<file path="src/rtl/cpu_pkg.sv">
// cpu_pkg: shared definitions for the ID/EX stage and its neighbours.
//   - Datapath widths (DATA_W, OP_W, REG_AW).
//   - ALU operation encodings (ALU_NOP is the bubble op).
//   - id_ex_t: the complete contents of the ID/EX pipeline register.
//   - bubble(): the register value that represents "no instruction".
package cpu_pkg;

  localparam int DATA_W = 8;
  localparam int OP_W   = 5;
  localparam int REG_AW = 4;

  localparam logic [OP_W-1:0] ALU_NOP    = 5'b00000;
  localparam logic [OP_W-1:0] ALU_PASS_B = 5'b00001;
  localparam logic [OP_W-1:0] ALU_INC    = 5'b00100;

  typedef struct packed {
    logic              valid;
    logic [OP_W-1:0]   alu_op;
    logic [REG_AW-1:0] rs1_addr;
    logic [REG_AW-1:0] rs2_addr;
    logic [DATA_W-1:0] rs1_val;
    logic [DATA_W-1:0] rs2_val;
    logic [REG_AW-1:0] rd;
    logic              reg_write;
  } id_ex_t;

  // A bubble has every field zero. ALU_NOP is all-zero, and zero source
  // addresses keep the forwarding muxes idle while the stage is empty.
  function automatic id_ex_t bubble();
    id_ex_t b;
    b        = '0;
    b.alu_op = ALU_NOP;
    return b;
  endfunction

endpackage

</file>
<file path="src/rtl/id_ex_stage_if.sv">
// id_ex_stage_if: all non-clock signals of the ID/EX stage bundled together.
//   Decode side : dec_valid, dec_alu_op, dec_rs1/rs2_addr, dec_rs1/rs2_val,
//                 dec_rd_addr, dec_reg_write
//   Control     : stall, flush
//   Forwarding  : exm_reg_write/rd_addr/result, mwb_reg_write/rd_addr/result
//   ALU side    : ex_valid, ex_alu_op, ex_src_a, ex_src_b, ex_rd_addr,
//                 ex_reg_write
//   Debug       : stall_cnt (CNT_W bits)
// master: the surrounding pipeline (drives decode/control/forwarding).
// slave : the ID/EX stage itself.
interface id_ex_stage_if #(
  parameter int CNT_W = 16
);
  import cpu_pkg::*;

  logic              dec_valid;
  logic [OP_W-1:0]   dec_alu_op;
  logic [REG_AW-1:0] dec_rs1_addr;
  logic [REG_AW-1:0] dec_rs2_addr;
  logic [DATA_W-1:0] dec_rs1_val;
  logic [DATA_W-1:0] dec_rs2_val;
  logic [REG_AW-1:0] dec_rd_addr;
  logic              dec_reg_write;

  logic              stall;
  logic              flush;

  logic              exm_reg_write;
  logic [REG_AW-1:0] exm_rd_addr;
  logic [DATA_W-1:0] exm_result;
  logic              mwb_reg_write;
  logic [REG_AW-1:0] mwb_rd_addr;
  logic [DATA_W-1:0] mwb_result;

  logic              ex_valid;
  logic [OP_W-1:0]   ex_alu_op;
  logic [DATA_W-1:0] ex_src_a;
  logic [DATA_W-1:0] ex_src_b;
  logic [REG_AW-1:0] ex_rd_addr;
  logic              ex_reg_write;
  logic [CNT_W-1:0]  stall_cnt;

  modport master (
    output dec_valid, dec_alu_op, dec_rs1_addr, dec_rs2_addr,
           dec_rs1_val, dec_rs2_val, dec_rd_addr, dec_reg_write,
           stall, flush,
           exm_reg_write, exm_rd_addr, exm_result,
           mwb_reg_write, mwb_rd_addr, mwb_result,
    input  ex_valid, ex_alu_op, ex_src_a, ex_src_b, ex_rd_addr,
           ex_reg_write, stall_cnt
  );

  modport slave (
    input  dec_valid, dec_alu_op, dec_rs1_addr, dec_rs2_addr,
           dec_rs1_val, dec_rs2_val, dec_rd_addr, dec_reg_write,
           stall, flush,
           exm_reg_write, exm_rd_addr, exm_result,
           mwb_reg_write, mwb_rd_addr, mwb_result,
    output ex_valid, ex_alu_op, ex_src_a, ex_src_b, ex_rd_addr,
           ex_reg_write, stall_cnt
  );

endinterface

</file>
<file path="src/rtl/id_ex_stage_fwd_mux.sv">
// fwd_mux: selects the freshest value of one source operand.
//   rs_addr/rs_val       : registered operand address and register-file value
//   exm_reg_write/rd/res : EX/MEM forwarding bus (highest priority)
//   mwb_reg_write/rd/res : MEM/WB forwarding bus
//   fwd_val              : selected operand value
// Register 0 is hard-wired to zero in the register file, so a write aimed at
// it must never be forwarded.
module fwd_mux
  import cpu_pkg::*;
(
  input  logic [REG_AW-1:0] rs_addr,
  input  logic [DATA_W-1:0] rs_val,
  input  logic              exm_reg_write,
  input  logic [REG_AW-1:0] exm_rd_addr,
  input  logic [DATA_W-1:0] exm_result,
  input  logic              mwb_reg_write,
  input  logic [REG_AW-1:0] mwb_rd_addr,
  input  logic [DATA_W-1:0] mwb_result,
  output logic [DATA_W-1:0] fwd_val
);

  logic exm_hit;
  logic mwb_hit;

  assign exm_hit = exm_reg_write && (exm_rd_addr == rs_addr) && (rs_addr != '0);
  assign mwb_hit = mwb_reg_write && (mwb_rd_addr == rs_addr) && (rs_addr != '0);

  // EX/MEM holds the younger producer, so it wins when both match.
  always_comb begin
    fwd_val = rs_val;
    if (exm_hit) begin
      fwd_val = exm_result;
    end else if (mwb_hit) begin
      fwd_val = mwb_result;
    end
  end

endmodule

</file>
<file path="src/rtl/id_ex_stage.sv">
// id_ex_stage: ID/EX pipeline register feeding the 8-bit ALU.
//   clk   : rising-edge clock
//   rst_n : asynchronous, active-low reset
//   bus   : id_ex_stage_if.slave (decode inputs, stall/flush, forwarding
//           buses, ALU-side outputs and the debug stall counter)
// Priority per edge is flush > stall > load. Operands are forwarded
// combinationally on the way out; while stalled the operand registers are
// refreshed with the forwarded values so a producer leaving MEM/WB during
// the stall is not lost. stall_cnt counts stalled edges and saturates.
module id_ex_stage
  import cpu_pkg::*;
#(
  parameter int CNT_W = 16
) (
  input  logic          clk,
  input  logic          rst_n,
  id_ex_stage_if.slave  bus
);

  id_ex_t            stage_q;
  id_ex_t            stage_next;
  logic [CNT_W-1:0]  cnt_q;
  logic [DATA_W-1:0] fwd_a;
  logic [DATA_W-1:0] fwd_b;
  logic [DATA_W-1:0] src_a;
  logic [DATA_W-1:0] src_b;

  fwd_mux u_fwd_a (
    .rs_addr       (stage_q.rs1_addr),
    .rs_val        (stage_q.rs1_val),
    .exm_reg_write (bus.exm_reg_write),
    .exm_rd_addr   (bus.exm_rd_addr),
    .exm_result    (bus.exm_result),
    .mwb_reg_write (bus.mwb_reg_write),
    .mwb_rd_addr   (bus.mwb_rd_addr),
    .mwb_result    (bus.mwb_result),
    .fwd_val       (fwd_a)
  );

  fwd_mux u_fwd_b (
    .rs_addr       (stage_q.rs2_addr),
    .rs_val        (stage_q.rs2_val),
    .exm_reg_write (bus.exm_reg_write),
    .exm_rd_addr   (bus.exm_rd_addr),
    .exm_result    (bus.exm_result),
    .mwb_reg_write (bus.mwb_reg_write),
    .mwb_rd_addr   (bus.mwb_rd_addr),
    .mwb_result    (bus.mwb_result),
    .fwd_val       (fwd_b)
  );

  // An empty stage presents zero operands no matter what the buses carry.
  assign src_a = stage_q.valid ? fwd_a : '0;
  assign src_b = stage_q.valid ? fwd_b : '0;

  always_comb begin
    stage_next = stage_q;
    if (bus.flush) begin
      stage_next = bubble();
    end else if (bus.stall) begin
      stage_next.rs1_val = src_a;
      stage_next.rs2_val = src_b;
    end else if (bus.dec_valid) begin
      stage_next.valid     = 1'b1;
      stage_next.alu_op    = bus.dec_alu_op;
      stage_next.rs1_addr  = bus.dec_rs1_addr;
      stage_next.rs2_addr  = bus.dec_rs2_addr;
      stage_next.rs1_val   = bus.dec_rs1_val;
      stage_next.rs2_val   = bus.dec_rs2_val;
      stage_next.rd        = bus.dec_rd_addr;
      stage_next.reg_write = bus.dec_reg_write;
    end else begin
      stage_next = bubble();
    end
  end

  always_ff @(posedge clk or negedge rst_n) begin
    if (!rst_n) begin
      stage_q <= bubble();
    end else begin
      stage_q <= stage_next;
    end
  end

  // Counts every stalled edge, flush or not; sticks at all-ones.
  always_ff @(posedge clk or negedge rst_n) begin
    if (!rst_n) begin
      cnt_q <= '0;
    end else if (bus.stall && (cnt_q != '1)) begin
      cnt_q <= cnt_q + 1'b1;
    end
  end

  assign bus.ex_valid     = stage_q.valid;
  assign bus.ex_alu_op    = stage_q.alu_op;
  assign bus.ex_src_a     = src_a;
  assign bus.ex_src_b     = src_b;
  assign bus.ex_rd_addr   = stage_q.rd;
  assign bus.ex_reg_write = stage_q.reg_write;
  assign bus.stall_cnt    = cnt_q;

endmodule

</file>
<file path="src/flat_wrapper.sv">
// flat-port wrapper written by rule: the top's interface ports become plain ports
module id_ex_stage_flat import cpu_pkg::*;
#(
  parameter int CNT_W = 16
)
  (clk, rst_n, bus_dec_valid, bus_dec_alu_op, bus_dec_rs1_addr, bus_dec_rs2_addr, bus_dec_rs1_val, bus_dec_rs2_val, bus_dec_rd_addr, bus_dec_reg_write, bus_stall, bus_flush, bus_exm_reg_write, bus_exm_rd_addr, bus_exm_result, bus_mwb_reg_write, bus_mwb_rd_addr, bus_mwb_result, bus_ex_valid, bus_ex_alu_op, bus_ex_src_a, bus_ex_src_b, bus_ex_rd_addr, bus_ex_reg_write, bus_stall_cnt);
  id_ex_stage_if #(.CNT_W(CNT_W)) bus_i ();
  input  logic clk;
  input  logic rst_n;
  input wire logic [$bits(bus_i.dec_valid)-1:0] bus_dec_valid;
  input wire logic [$bits(bus_i.dec_alu_op)-1:0] bus_dec_alu_op;
  input wire logic [$bits(bus_i.dec_rs1_addr)-1:0] bus_dec_rs1_addr;
  input wire logic [$bits(bus_i.dec_rs2_addr)-1:0] bus_dec_rs2_addr;
  input wire logic [$bits(bus_i.dec_rs1_val)-1:0] bus_dec_rs1_val;
  input wire logic [$bits(bus_i.dec_rs2_val)-1:0] bus_dec_rs2_val;
  input wire logic [$bits(bus_i.dec_rd_addr)-1:0] bus_dec_rd_addr;
  input wire logic [$bits(bus_i.dec_reg_write)-1:0] bus_dec_reg_write;
  input wire logic [$bits(bus_i.stall)-1:0] bus_stall;
  input wire logic [$bits(bus_i.flush)-1:0] bus_flush;
  input wire logic [$bits(bus_i.exm_reg_write)-1:0] bus_exm_reg_write;
  input wire logic [$bits(bus_i.exm_rd_addr)-1:0] bus_exm_rd_addr;
  input wire logic [$bits(bus_i.exm_result)-1:0] bus_exm_result;
  input wire logic [$bits(bus_i.mwb_reg_write)-1:0] bus_mwb_reg_write;
  input wire logic [$bits(bus_i.mwb_rd_addr)-1:0] bus_mwb_rd_addr;
  input wire logic [$bits(bus_i.mwb_result)-1:0] bus_mwb_result;
  output wire logic [$bits(bus_i.ex_valid)-1:0] bus_ex_valid;
  output wire logic [$bits(bus_i.ex_alu_op)-1:0] bus_ex_alu_op;
  output wire logic [$bits(bus_i.ex_src_a)-1:0] bus_ex_src_a;
  output wire logic [$bits(bus_i.ex_src_b)-1:0] bus_ex_src_b;
  output wire logic [$bits(bus_i.ex_rd_addr)-1:0] bus_ex_rd_addr;
  output wire logic [$bits(bus_i.ex_reg_write)-1:0] bus_ex_reg_write;
  output wire logic [$bits(bus_i.stall_cnt)-1:0] bus_stall_cnt;
  assign bus_i.dec_valid = bus_dec_valid;
  assign bus_i.dec_alu_op = bus_dec_alu_op;
  assign bus_i.dec_rs1_addr = bus_dec_rs1_addr;
  assign bus_i.dec_rs2_addr = bus_dec_rs2_addr;
  assign bus_i.dec_rs1_val = bus_dec_rs1_val;
  assign bus_i.dec_rs2_val = bus_dec_rs2_val;
  assign bus_i.dec_rd_addr = bus_dec_rd_addr;
  assign bus_i.dec_reg_write = bus_dec_reg_write;
  assign bus_i.stall = bus_stall;
  assign bus_i.flush = bus_flush;
  assign bus_i.exm_reg_write = bus_exm_reg_write;
  assign bus_i.exm_rd_addr = bus_exm_rd_addr;
  assign bus_i.exm_result = bus_exm_result;
  assign bus_i.mwb_reg_write = bus_mwb_reg_write;
  assign bus_i.mwb_rd_addr = bus_mwb_rd_addr;
  assign bus_i.mwb_result = bus_mwb_result;
  assign bus_ex_valid = bus_i.ex_valid;
  assign bus_ex_alu_op = bus_i.ex_alu_op;
  assign bus_ex_src_a = bus_i.ex_src_a;
  assign bus_ex_src_b = bus_i.ex_src_b;
  assign bus_ex_rd_addr = bus_i.ex_rd_addr;
  assign bus_ex_reg_write = bus_i.ex_reg_write;
  assign bus_stall_cnt = bus_i.stall_cnt;
  id_ex_stage #(.CNT_W(CNT_W)) u_core (.clk(clk), .rst_n(rst_n), .bus(bus_i));
endmodule
</file>
<file path="config.mk">
export PLATFORM = asap7
export DESIGN_NAME = id_ex_stage_flat
export DESIGN_NICKNAME = d
export VERILOG_FILES = /design/src/rtl/cpu_pkg.sv /design/src/rtl/id_ex_stage_if.sv /design/src/rtl/id_ex_stage_fwd_mux.sv /design/src/rtl/id_ex_stage.sv /design/src/flat_wrapper.sv
export SDC_FILE = /design/constraint.sdc
export NUM_CORES = 1
export LEC_CHECK = 0
export ABC_AREA = 1
export BUFFER_PORTS_ARGS = -buffer_cell BUFx4_ASAP7_75t_R
export CAP_MARGIN = 40
export CORE_ASPECT_RATIO = 1.5
export CORE_MARGIN = 1
export CORE_UTILIZATION = 49
export CORNER = WC
export DETAILED_ROUTE_END_ITERATION = 6
export GPL_TIMING_DRIVEN = 0
export PLACE_DENSITY_LB_ADDON = 0.25
export SLEW_MARGIN = 20
export SYNTH_ARGS = -nofsm -noshare
export SYNTH_HDL_FRONTEND = slang
export SYNTH_SLANG_ARGS = --single-unit
</file>
<file path="constraint.sdc">
# times in ps, capacitances in fF
create_clock -name clk -period 400 [get_ports clk]
set_input_delay 60 -clock clk [delete_from_list [all_inputs] [get_ports clk]]
set_output_delay 60 -clock clk [all_outputs]
set_load 5 [all_outputs]
</file>
==> results of run 1 <==
-- path summary, 6_finish.rpt --
kind / startpoint / to / depth (start not counted)
setup / recovery: u_core.stage_q[22] / bus_ex_src_b[3] / 8
hold / removal: rst_n / u_core.stage_q[7] / 1
setup reg to reg: u_core.stage_q[25] / u_core.stage_q[18] / 10
hold reg to reg: u_core.bus.stall_cnt[14] / u_core.bus.stall_cnt[14] / 1
max in group asynchronous: rst_n / u_core.stage_q[20] / 1
min in group clk: bus_dec_rs2_val[2] / u_core.stage_q[7] / 3
-- state kept, by name, summed over array words and instances (netlist names) --
signal and count:
u_core.bus.ex_valid 1, u_core.bus.stall_cnt 16, u_core.bus.ex_rd_addr 4, u_core.bus.ex_reg_write 1
u_core.stage_q 24, u_core.bus.ex_alu_op 5
-- kinds of logic (layout without fill, tap and decap cells) --
logic type	count (synthesis)	count (layout)	share of synthesized area (%)
buffers and inverters	119	288	12.1
AO/OA/AOI/OAI	117	117	25.1
AND/OR/NAND/NOR	89	90	18.5
flip-flops	51	51	35.8
XOR/XNOR	28	28	8.33
other	1	51	0.0811
-- through the flow --
stage | instance area, sq um | hold slack (ps) | utilization [%] | setup WS, ps
2_1_floorplan | 56.7 | 31.8 | - | -6.13
3_3_place_gp | 70.3 | 90.1 | 64.9 | -69.7
3_5_place_dp | 70.3 | 90.7 | 64.9 | -72.4
4_1_cts | 75.9 | 3.93 | 70.1 | -143
5_1_grt | 77.6 | 3.76 | 71.7 | -158
6_report | 77.6 | -4.78 | 71.7 | -139
-- layer usage --
| metal | vias to the layer above | part of all wire [%] | global-route usage, % |
|---|---|---|---|
| M1 | 1653 | - | - |
| M2 | 2242 | 28 | 16.6 |
| M3 | 207 | 58 | 23.2 |
| M4 | 62 | 7.7 | 2.85 |
| M5 | 0 | 5.7 | 4.03 |
| M6 | 0 | 0 | 0 |
| M7 | - | 0 | 0 |
-- final cells by class --
type / instances / area, sq um
Buffer: 39 / 2.95
Tap cell: 94 / 2.74
Multi-Input combinational cell: 235 / 28.9
Inverter: 80 / 3.91
Tie cell: 51 / 2.23
Fill cell: 597 / 30.7
Clock buffer: 7 / 0.758
Sequential cell: 51 / 19.3
Clock inverter: 1 / 0.102
Timing Repair Buffer: 161 / 16.7
-- power groups by stage --
stage	logic [mW]	registers, mW	clock network [mW]
CTS	0.188	0.112	0.0664
finish	0.195	0.112	0.0654
global route	0.203	0.113	0.0700
global placement	0.167	0.118	0
floorplan	0.122	0.117	0
detailed placement	0.168	0.118	0
-- cells in the mapped netlist, types with 4 or more instances --
library cell / instances / area [sq um]
DFFASRHQNx1: 51 / 19.3
XOR2x2: 20 / 3.21
OAI21x1: 61 / 7.12
NAND3x1: 6 / 0.962
AO32x1: 18 / 2.10
AOI21x1: 35 / 4.08
AND3x1: 4 / 0.350
NAND2x1: 39 / 3.41
INVx1: 75 / 3.28
NOR2x2: 6 / 0.875
XNOR2x2: 8 / 1.28
AND2x2: 4 / 0.350
NOR2x1: 17 / 1.49
BUFx2: 37 / 2.70
-- timing repair --
| action | CTS | global route |
|---|---|---|
| setup buffers | 46 | 13 |
| endpoints found under the setup margin | 44 | 42 |
| resized for setup | 35 | 29 |
| pin swaps | 60 | 54 |
| cloned | 1 | 0 |
==> metrics.md, run 1 <==
| Metric | Value |
|---|---|
| Outcome | complete, but fails checks |
| Failing checks | negative hold slack, negative setup slack |
| Commonest non-fill, non-tap cell in the layout | BUFx4 |
| Power density over cell area | 4800 nW/um^2 |
| Initial Utilization | 49.8% |
| Setup violations, final | 31 |
| Antenna cell count | 0 |
| Die Span Y | 14.8 um |
| Core footprint | 108 sq um |
| RePlAce Congestion | 0.586 |
| Min Clock Period, post-route | 539 ps |
| Crit Path Max Fanout | 8 |
| Clock buffer count from CTS | 5 |
| Initial drt markers | 79 |
| Largest delay share family, worst path | flip-flops |
| DR vias/cell | 5.79 |
| Worst slew margin | 36.0% |
| M3 layer wire length in the routed design | 720 um |
| Worst EP required | 340 ps |
| Leak | 1040 nW |
| Die X-Extent | 10.6 um |
| First-pass GRT wire length | 1940 um |
| Hold/Removal Path Class | in -> async |
| Worst setup EP type | output port |
| CP startpoint kind | flop |
| TritonCTS Sinks | 51 |
| Nets | 689 |
| Pin count of the biggest net entering global routing | 52 |
| Worst-skew pair later-pin latency | 86 ps |
| Final worst-path setup slack | -139 ps |
| Final Max Tran Viols | 0 |
| DRT antenna net count | 0 |
| Share of power burned in registers | 30.2% |
| H-tree depth | 2 |
| Drt first pass iters | 3 |
| CTS tree | done |
| M4 wire len | 95 um |
| FF+latch count, synth | 51 |
| Overall routing resource usage | 9.74% |
| Total grt overflow | 0 |
| Flop2flop setup slack | -45 ps |
| Final Hold Fails | 4 |
| Final HPWL DP | 974 um |
| Via count | 4164 |
| Die Footprint | 157 sq um |
| Number of max-cap violations | 0 |
| WL/cell | 1.72 um |
| Most frequent cells in the layout | 95 x BUFx4, 61 x OAI21x1, 55 x BUFx2, 54 x INVx1 |
| P&R area growth vs syn | 43.9% |
| Mapped Area | 53.9 sq um |
| Max Freq | 1.86 GHz |
| Power share of the clock group | 17.5% |
| Final wirelength | 1240 um |
| Syn Inst Count | 405 |
| Period utilization | 135% |
| Critical path class | reg -> out |
| Internal power | 0.217 mW |
| FFs w/ async S/R, synth | 100% |
| Placement row count | 47 |
| Cell chain of the critical path | BUFx3 -> XNOR2x2 -> NOR3x2 -> NAND2x2 -> OAI21x1 -> OAI21x1 -> INVx2 -> BUFx6f |
| Net load switching power | 0.155 mW |
| Top Ports | 108 |
| Worst-margin pin slew | 205 ps |
| Combinational power share | 52.3% |
| Total power | 0.373 mW |
| Placed Cells | 655 |
| Switching Fraction | 41.6% |
| Synthesized area per cell | 0.133 sq um |
| Cell variety after synth | 26 |
| CP max stage cell | DFFASRHQNx1 |
| Clock transition at path regs | 44 ps |
| RSZ-0062 raised after global routing | yes |
| PortBufs | 106 |
| Critical Path Most Common Cell | OAI21x1 |
| CP max stage delay | 119 ps |
| Sequential area share after synthesis | 35.8% |
| Hold_buf cts | 0 |
| Max rail drop VDD | 2.61 mV |
| Clock root buffer | BUFx4 |
| Total negative setup slack | -2496 ps |
| Layout Cells excl Fill | 719 |
| Synth Flop Type | DFFASRHQNx1 |
| WHS | -4.78 ps |
| M2 wire length | 348 um |
| Vias in the first global route | 4206 |
| Max Root-Sink Buffers | 2 |
| Layout Skew | 6.79 ps |
| Residual DRC | 0 |
| Yosys warnings | 1 |
| Crit path buf inv count | 3 |
| Worst EP arrival | 479 ps |
| Share of cells above drive strength 1 | 46.1% |
(Power assumes the default switching activity.)
==> run 2, diff against run 1 <==
--- a/config.mk
+++ b/config.mk
@@ -10,12 +10,15 @@
 export CAP_MARGIN = 40
 export CORE_ASPECT_RATIO = 1.5
 export CORE_MARGIN = 1
-export CORE_UTILIZATION = 49
+export CORE_UTILIZATION = 50
 export CORNER = WC
 export DETAILED_ROUTE_END_ITERATION = 6
 export GPL_TIMING_DRIVEN = 0
 export PLACE_DENSITY_LB_ADDON = 0.25
+export SETUP_SLACK_MARGIN = 2.0
 export SLEW_MARGIN = 20
 export SYNTH_ARGS = -nofsm -noshare
 export SYNTH_HDL_FRONTEND = slang
+export SYNTH_HIERARCHICAL = 1
+export SYNTH_MINIMUM_KEEP_SIZE = 0
 export SYNTH_SLANG_ARGS = --single-unit
==> metrics.md, run 2 <==
| Metric | Value |
|---|---|
| Largest area contributor in the netlist | DFFASRHQNx1 |
| Min Clock Period, post-route | 549 ps (+10.5 ps) |
| Overall routing resource usage | 9.95% (+0.21 points) |
| # fillers | 538 (-9.9%) |
| Area of the multi-input gates | 30.0 sq um (+4.1%) |
| Worst r2r path cells | 12 (+2) |
| Setup violations, final | 32 (+3.2%) |
| Mapped Area | 56.1 sq um (+4.0%) |
| Top Ports | 108 (unchanged) |
| PortBufs | 107 (+0.94%) |
| RePlAce Congestion | 0.552 (-5.8%) |
| Core footprint | 109 sq um (+0.63%) |
| First-pass GRT wire length | 2010 um (+3.8%) |
| Total power | 0.343 mW (-8.0%) |
| Worst EP required | 340 ps (about the same) |
| FF+latch count, synth | 51 (unchanged) |
| Yosys warnings | 35 (+34) |
| End of the worst register-to-register path | u_core/stage_q[16] |
| Worst slew margin | 39.2% (+3.2 points) |
| Design area | 78.9 sq um (+1.7%) |
| DR vias/cell | 5.92 (+2.3%) |
| Top post-synthesis cells by area | DFFASRHQNx1 34%, AOI21x1 7.5%, AO32x1 7.1%, BUFx2 6.9%, OAI21x1 6.2% |
| Antenna cell count | 0 (unchanged) |
| Top cell type's share of synthesized area | 34.5% (-1.4 points) |
| Max rail drop VDD | 2.01 mV (-23%) |
| CTS tree | done |
| Clock root buffer | BUFx4 |
| Failing checks | negative setup slack |
| Residual DRC | 0 (unchanged) |
| Commonest cells post-synth | 75 x INVx1, 53 x BUFx2, 51 x DFFASRHQNx1, 36 x AOI21x1, 34 x AO32x1 |
| P&R area growth vs syn | 40.6% |
| Layout Skew | 5.99 ps (-0.804 ps) |
| Synthesized area per cell | 0.131 sq um (-1.4%) |
| H-tree depth | 2 (unchanged) |
| Final worst-path setup slack | -149 ps (-10.5 ps) |
| Initial Utilization | 51.5% (+1.7 points) |
| Crit Path Max Fanout | 6 (-2) |
| Power density over cell area | 4340 nW/um^2 (-9.5%) |
| Clock buffer count from CTS | 5 (unchanged) |
| TritonCTS Sinks | 51 (unchanged) |
| Synth Flop Type | DFFASRHQNx1 |
| Cell variety after synth | 28 (+7.7%) |
| Sequential area share after synthesis | 34.5% (-1.4 points) |
| WHS | 1.64 ps (+6.42 ps) |
| Die Footprint | 159 sq um (+1.6%) |
| Most frequent cells in the layout | 96 x BUFx4, 67 x INVx1, 65 x BUFx2, 51 x DFFASRHQNx1, 51 x TIEHIx1 |
| RSZ-0062 raised after global routing | yes |
| Outcome | complete, but fails checks |
| Worst-margin pin slew | 195 ps (-10.4 ps) |
| Number of max-cap violations | 0 (unchanged) |
| Final wirelength | 1280 um (+3.1%) |
| Leak | 1120 nW (+8.2%) |
| Reg area | 19.3 sq um (unchanged) |
| Pin count of the biggest net entering global routing | 52 (unchanged) |
| Most flop-heavy register | u_core/stage_q |
| Area after DPL | 73.2 sq um (+4.1%) |
| Vias in the first global route | 4274 (+1.6%) |
| Worst setup EP type | output port |
| Via count | 4265 (+2.4%) |
| Syn Inst Count | 427 (+5.4%) |
| Period utilization | 137% (+2.6 points) |
| Worst-skew pair later-pin latency | 86 ps (about the same) |
| RR Startpoint | u_core/stage_q[26] |
| Final HPWL DP | 986 um (+1.2%) |
| Critical path class | reg -> out |
| FFs w/ async S/R, synth | 100% (unchanged) |
| Initial drt markers | 47 (-41%) |
| Hold/Removal Path Class | in -> async |
| Flop2flop setup slack | -82 ps (-37 ps) |
| Die X-Extent | 10.6 um (+0.78%) |
| Placement row count | 47 (unchanged) |
| CP startpoint kind | flop |
| Layout Cells excl Fill | 720 (+0.14%) |
| Total grt overflow | 0 (unchanged) |
| Placed Cells | 678 (+3.5%) |
| Nets | 690 (+0.15%) |
| Commonest non-fill, non-tap cell in the layout | BUFx4 |
| WL/cell | 1.77 um (+2.9%) |
| DRT antenna net count | 0 (unchanged) |
| Share of cells above drive strength 1 | 45.8% (-0.23 points) |
| Worst EP arrival | 489 ps (+11 ps) |
| Die Span Y | 15.0 um (+0.83%) |
| Max reg flops | 24 (unchanged) |
| DP Worst Slack | -70.2 ps (+2.25 ps) |
| Max Root-Sink Buffers | 2 (unchanged) |
| Count leader, synth | INVx1 |
| Clock transition at path regs | 47 ps (+3 ps) |
| Final Hold Fails | 0 (-4) |
| Final Max Tran Viols | 0 (unchanged) |
| Max Freq | 1.82 GHz (-1.9%) |
| Drt first pass iters | 3 (unchanged) |
==> run 2: cell types whose count changed after synthesis, moves of 5 or more <==
cell | before | now
AND2x2 | 4 | 29
AO32x1 | 18 | 34
BUFx2 | 37 | 53
NAND2x1 | 39 | 24
NAND3x1 | 6 | 11
OAI21x1 | 61 | 30
XNOR2x1 | 0 | 12
XOR2x2 | 20 | 12
==> run 2: cell families after synthesis <==
family / share of synthesized area [%]
XOR/XNOR: 8.32
AO/OA/AOI/OAI: 21.3
other: 0.0780
AND/OR/NAND/NOR: 20.8
buffers and inverters: 15.1
flip-flops: 34.5
==> run 2: layer usage <==
layer  vias up  share of wire [%]  wire length [um]  global-route usage, %
M3         198                 58               738                   23.9
M4          62                6.8                87                   2.70
M1        1658                  -                 -                      -
M5           0                5.5                70                   3.65
M2        2347                 30               378                   17.3
M6           0                  0                 0                      0
M7           -                  0                 0                      0
==> run 2: how the worst max path moves through the flow <==
| stage | from | endpoint | slack [ps] | depth (start not counted) |
|---|---|---|---|---|
| finish | u_core/stage_q[26] | bus_ex_src_a[7] | -149 | 10 |
| global route | u_core/stage_q[28] | bus_ex_src_a[3] | -166 | 10 |
| CTS | u_core/stage_q[28] | bus_ex_src_a[4] | -153 | 10 |
| detailed placement | u_core/stage_q[21] | bus_ex_src_b[1] | -70 | 8 |
| global placement | u_core/stage_q[25] | bus_ex_src_a[4] | -66 | 8 |
| floorplan | u_core/bus.stall_cnt[1] | u_core/bus.stall_cnt[1] | -3 | 7 |
==> run 2: final cells by class <==
| class | instances | share of cell area [%] |
|---|---|---|
| multi-input cells | 237 | 38.1 |
| flip-flops and latches | 51 | 24.5 |
| repair buffers | 155 | 20.1 |
| plain buffers | 45 | 5.03 |
| inverters | 79 | 4.64 |
| well taps | 94 | 3.48 |
| tie cells | 51 | 2.83 |
| clock buffers | 7 | 1.16 |
| clock inverters | 1 | 0.148 |
==> run 2: what timing repair did <==
item,4_1_cts,5_1_grt
hold endpoints to repair,0,0
cloned,2,1
resized for setup,54,12
endpoints found under the setup margin,43,43
pin swaps,36,12
setup buffers,28,18
hold buffers,0,0
==> run 2: critical path, stage by stage (launching register included) <==
cell	delay, ps
DFFASRHQNx1	94
INVx2	24
BUFx6f	31
XNOR2x1	30
NAND3x1	35
NOR2x2	35
BUFx6f	39
AND2x4	30
AOI21x1	23
AND2x4	32
BUFx6f	27
==> run 2: power by group <==
group / leakage [nW] / internal, mW / switching, mW
clock network: 18.9 / 0.0358 / 0.0408
logic: 1000 / 0.0759 / 0.0858
registers: 103 / 0.0944 / 0.00883
==> run 2: metrics by stage <==
stage	utilization (%)	setup TNS [ps]
detailed placement	67.2	-1520
global placement	67.2	-1348
global route	72.4	-3097
CTS	71.0	-2716
finish	72.4	-2666
floorplan	-	-32.6
==> run 3, diff against run 2 <==
--- a/config.mk
+++ b/config.mk
@@ -8,9 +8,9 @@
 export ABC_AREA = 1
 export BUFFER_PORTS_ARGS = -buffer_cell BUFx4_ASAP7_75t_R
 export CAP_MARGIN = 40
-export CORE_ASPECT_RATIO = 1.5
+export CORE_ASPECT_RATIO = 2
 export CORE_MARGIN = 1
-export CORE_UTILIZATION = 50
+export CORE_UTILIZATION = 49
 export CORNER = WC
 export DETAILED_ROUTE_END_ITERATION = 6
 export GPL_TIMING_DRIVEN = 0
@@ -19,6 +19,4 @@
 export SLEW_MARGIN = 20
 export SYNTH_ARGS = -nofsm -noshare
 export SYNTH_HDL_FRONTEND = slang
-export SYNTH_HIERARCHICAL = 1
-export SYNTH_MINIMUM_KEEP_SIZE = 0
 export SYNTH_SLANG_ARGS = --single-unit
==> metrics.md, run 3 (same netlist as run 1, synthesis figures left out) <==
| Metric | Value |
|---|---|
| Initial Utilization | 50.4% (-1.1 points) |
| Placement row count | 54 (+15%) |
| Cell chain of the critical path | XOR2x2 -> NAND2x1 -> NOR2x1 -> NAND2x2 -> OAI21x1 -> OAI21x1 -> INVx2 -> BUFx6f |
| TritonCTS Sinks | 51 (unchanged) |
| Antenna cell count | 0 (unchanged) |
| Final worst-path setup slack | -144 ps (+5.43 ps) |
| Worst r2r path cells | 9 (-3) |
| PortBufs | 106 (-0.93%) |
| Clock root buffer | BUFx4 |
| Final wirelength | 1240 um (-2.9%) |
| Setup violations, final | 31 (-3.1%) |
| RePlAce Congestion | 0.584 (+5.8%) |
| Most flop-heavy register | u_core.stage_q |
| Die Footprint | 159 sq um (-0.52%) |
| Crit Path Max Fanout | 8 (+2) |
| CTS tree | done |
| Min Clock Period, post-route | 544 ps (-5.43 ps) |
| CP startpoint kind | flop |
| Final Hold Fails | 0 (unchanged) |
| Nets | 694 (+0.58%) |
| Flop2flop setup slack | -57 ps (+25 ps) |
| Outcome | complete, but fails checks |
| # fillers | 605 (+12%) |
| RR Startpoint | u_core.stage_q[25] |
| Overall routing resource usage | 9.93% (-0.014 points) |
| Power density over cell area | 4790 nW/um^2 (+10%) |
| Total grt overflow | 0 (unchanged) |
| Clock buffer count from CTS | 5 (unchanged) |
| WL/cell | 1.68 um (-5.3%) |
| Via count | 4110 (-3.6%) |
| Pin count of the biggest net entering global routing | 52 (unchanged) |
| Max Root-Sink Buffers | 2 (unchanged) |
| DP Worst Slack | -71.9 ps (-1.72 ps) |
| Critical Path Most Common Cell | OAI21x1 |
| Design area | 77.9 sq um (-1.2%) |
| Clock transition at path regs | 44 ps (-3 ps) |
| Period utilization | 136% (-1.4 points) |
| Worst-margin pin slew | 191 ps (-3.76 ps) |
| Number of max-cap violations | 0 (unchanged) |
| Core footprint | 107 sq um (-1.7%) |
| Total power | 0.373 mW (+8.9%) |
| CP max stage cell | DFFASRHQNx1 |
| Worst EP arrival | 484 ps (-5 ps) |
| Final HPWL DP | 973 um (-1.4%) |
| Residual DRC | 0 (unchanged) |
| Area of the multi-input gates | 28.6 sq um (-4.8%) |
| Reg area | 19.3 sq um (unchanged) |
| CP max stage delay | 124 ps (+30 ps) |
| Final core utilization | 72.8% (+0.39 points) |
| Worst setup EP type | output port |
| Critical path class | reg -> out |
| Die X-Extent | 9.42 um (-12%) |
| Worst-skew pair later-pin latency | 85 ps (about the same) |
| Vias in the first global route | 4341 (+1.6%) |
| Leak | 1040 nW (-7.8%) |
| Most frequent cells in the layout | 95 x BUFx4, 67 x BUFx2, 61 x OAI21x1, 53 x INVx1 |
| Share of cells above drive strength 1 | 46.3% (+0.50 points) |
| Max Freq | 1.84 GHz (+1.0%) |
| Max rail drop VDD | 2.40 mV (+19%) |
| Commonest non-fill, non-tap cell in the layout | BUFx4 |
| WHS | 7.75 ps (+6.11 ps) |
| Initial drt markers | 35 (-26%) |
| Die Span Y | 16.8 um (+12%) |
| First-pass GRT wire length | 1970 um (-1.8%) |
| Max reg flops | 24 (unchanged) |
| Drt first pass iters | 4 (+1) |
| Worst EP required | 340 ps (about the same) |
| Hold_buf cts | 0 (unchanged) |
| Area after DPL | 70.7 sq um (-3.4%) |
| H-tree depth | 2 (unchanged) |
| Top Ports | 108 (unchanged) |
| P&R area growth vs syn | 44.5% |
| Failing checks | negative setup slack |
| Hold/Removal Path Class | in -> async |
| DR vias/cell | 5.57 (-6.0%) |
| DRT antenna net count | 0 (unchanged) |
| Worst slew margin | 40.4% (+1.2 points) |
| Layout Skew | 5.58 ps (-0.403 ps) |
| Final Max Tran Viols | 0 (unchanged) |
| End of the worst register-to-register path | u_core.stage_q[17] |
| RSZ-0062 raised after global routing | yes |
[run 3: changes by cell type in the layout (fill, tap and decap cells not counted), moves of 11 or more]
cell / before / now
INVx1: 67 / 53
XNOR2x1: 12 / 0
AO32x1: 34 / 18
OAI21x1: 30 / 61
INVx2: 11 / 25
NAND2x1: 24 / 35
AND2x4: 31 / 0
[run 3: metal layers]
| layer | routed length (um) | GRT usage (%) | up-vias |
|---|---|---|---|
| M3 | 745 | 24.7 | 199 |
| M2 | 343 | 15.9 | 2174 |
| M6 | 0 | 0 | 0 |
| M7 | 0 | 0 | - |
| M1 | - | - | 1665 |
| M5 | 68 | 3.92 | 0 |
| M4 | 80 | 2.78 | 72 |
[run 3: critical path, delay by kind of cell (launching register included)]
family | cells | cell delay (ps)
flip-flops | 1 | 124
AND/OR/NAND/NOR | 3 | 97
AO/OA/AOI/OAI | 2 | 66
XOR/XNOR | 1 | 62
buffers and inverters | 2 | 46
[run 3: where the power goes]
group	switching (mW)	leakage (nW)	internal [mW]
registers	0.0124	105	0.100
logic	0.101	914	0.0869
clock network	0.0382	16.9	0.0334
total	0.152	1040	0.221
[run 3: worst max-delay path by stage]
stage,from,to,slack (ps),depth (start not counted)
finish,u_core.stage_q[21],bus_ex_src_b[4],-144,8
global route,u_core.stage_q[21],bus_ex_src_b[4],-162,8
CTS,u_core.stage_q[25],bus_ex_src_a[6],-152,8
detailed placement,u_core.stage_q[22],bus_ex_src_b[5],-72,8
global placement,u_core.stage_q[27],bus_ex_src_a[4],-71,8
floorplan,u_core.bus.stall_cnt[1],u_core.bus.stall_cnt[0],-6,6
[run 3: final cells by class]
| type | instances | share of cell area [%] |
|---|---|---|
| Multi-Input combinational cell | 235 | 36.7 |
| Buffer | 39 | 3.78 |
| Timing Repair Buffer | 166 | 21.5 |
| Tap cell | 108 | 4.04 |
| Clock inverter | 1 | 0.0936 |
| Clock buffer | 7 | 1.14 |
| Tie cell | 51 | 2.86 |
| Inverter | 80 | 5.03 |
| Sequential cell | 51 | 24.8 |
[run 3: metrics by stage]
stage	setup TNS [ps]	std cells
floorplan	-55.6	455
global placement	-1266	669
detailed placement	-1362	669
CTS	-2550	722
global route	-3166	738
finish	-2697	738
[run 3: repair_timing]
item                                    4_1_cts  5_1_grt
gates resized for setup                      44       11
gates cloned                                  1        0
pin swaps                                    59       45
endpoints found under the setup margin       43       45
setup buffers                                44       18
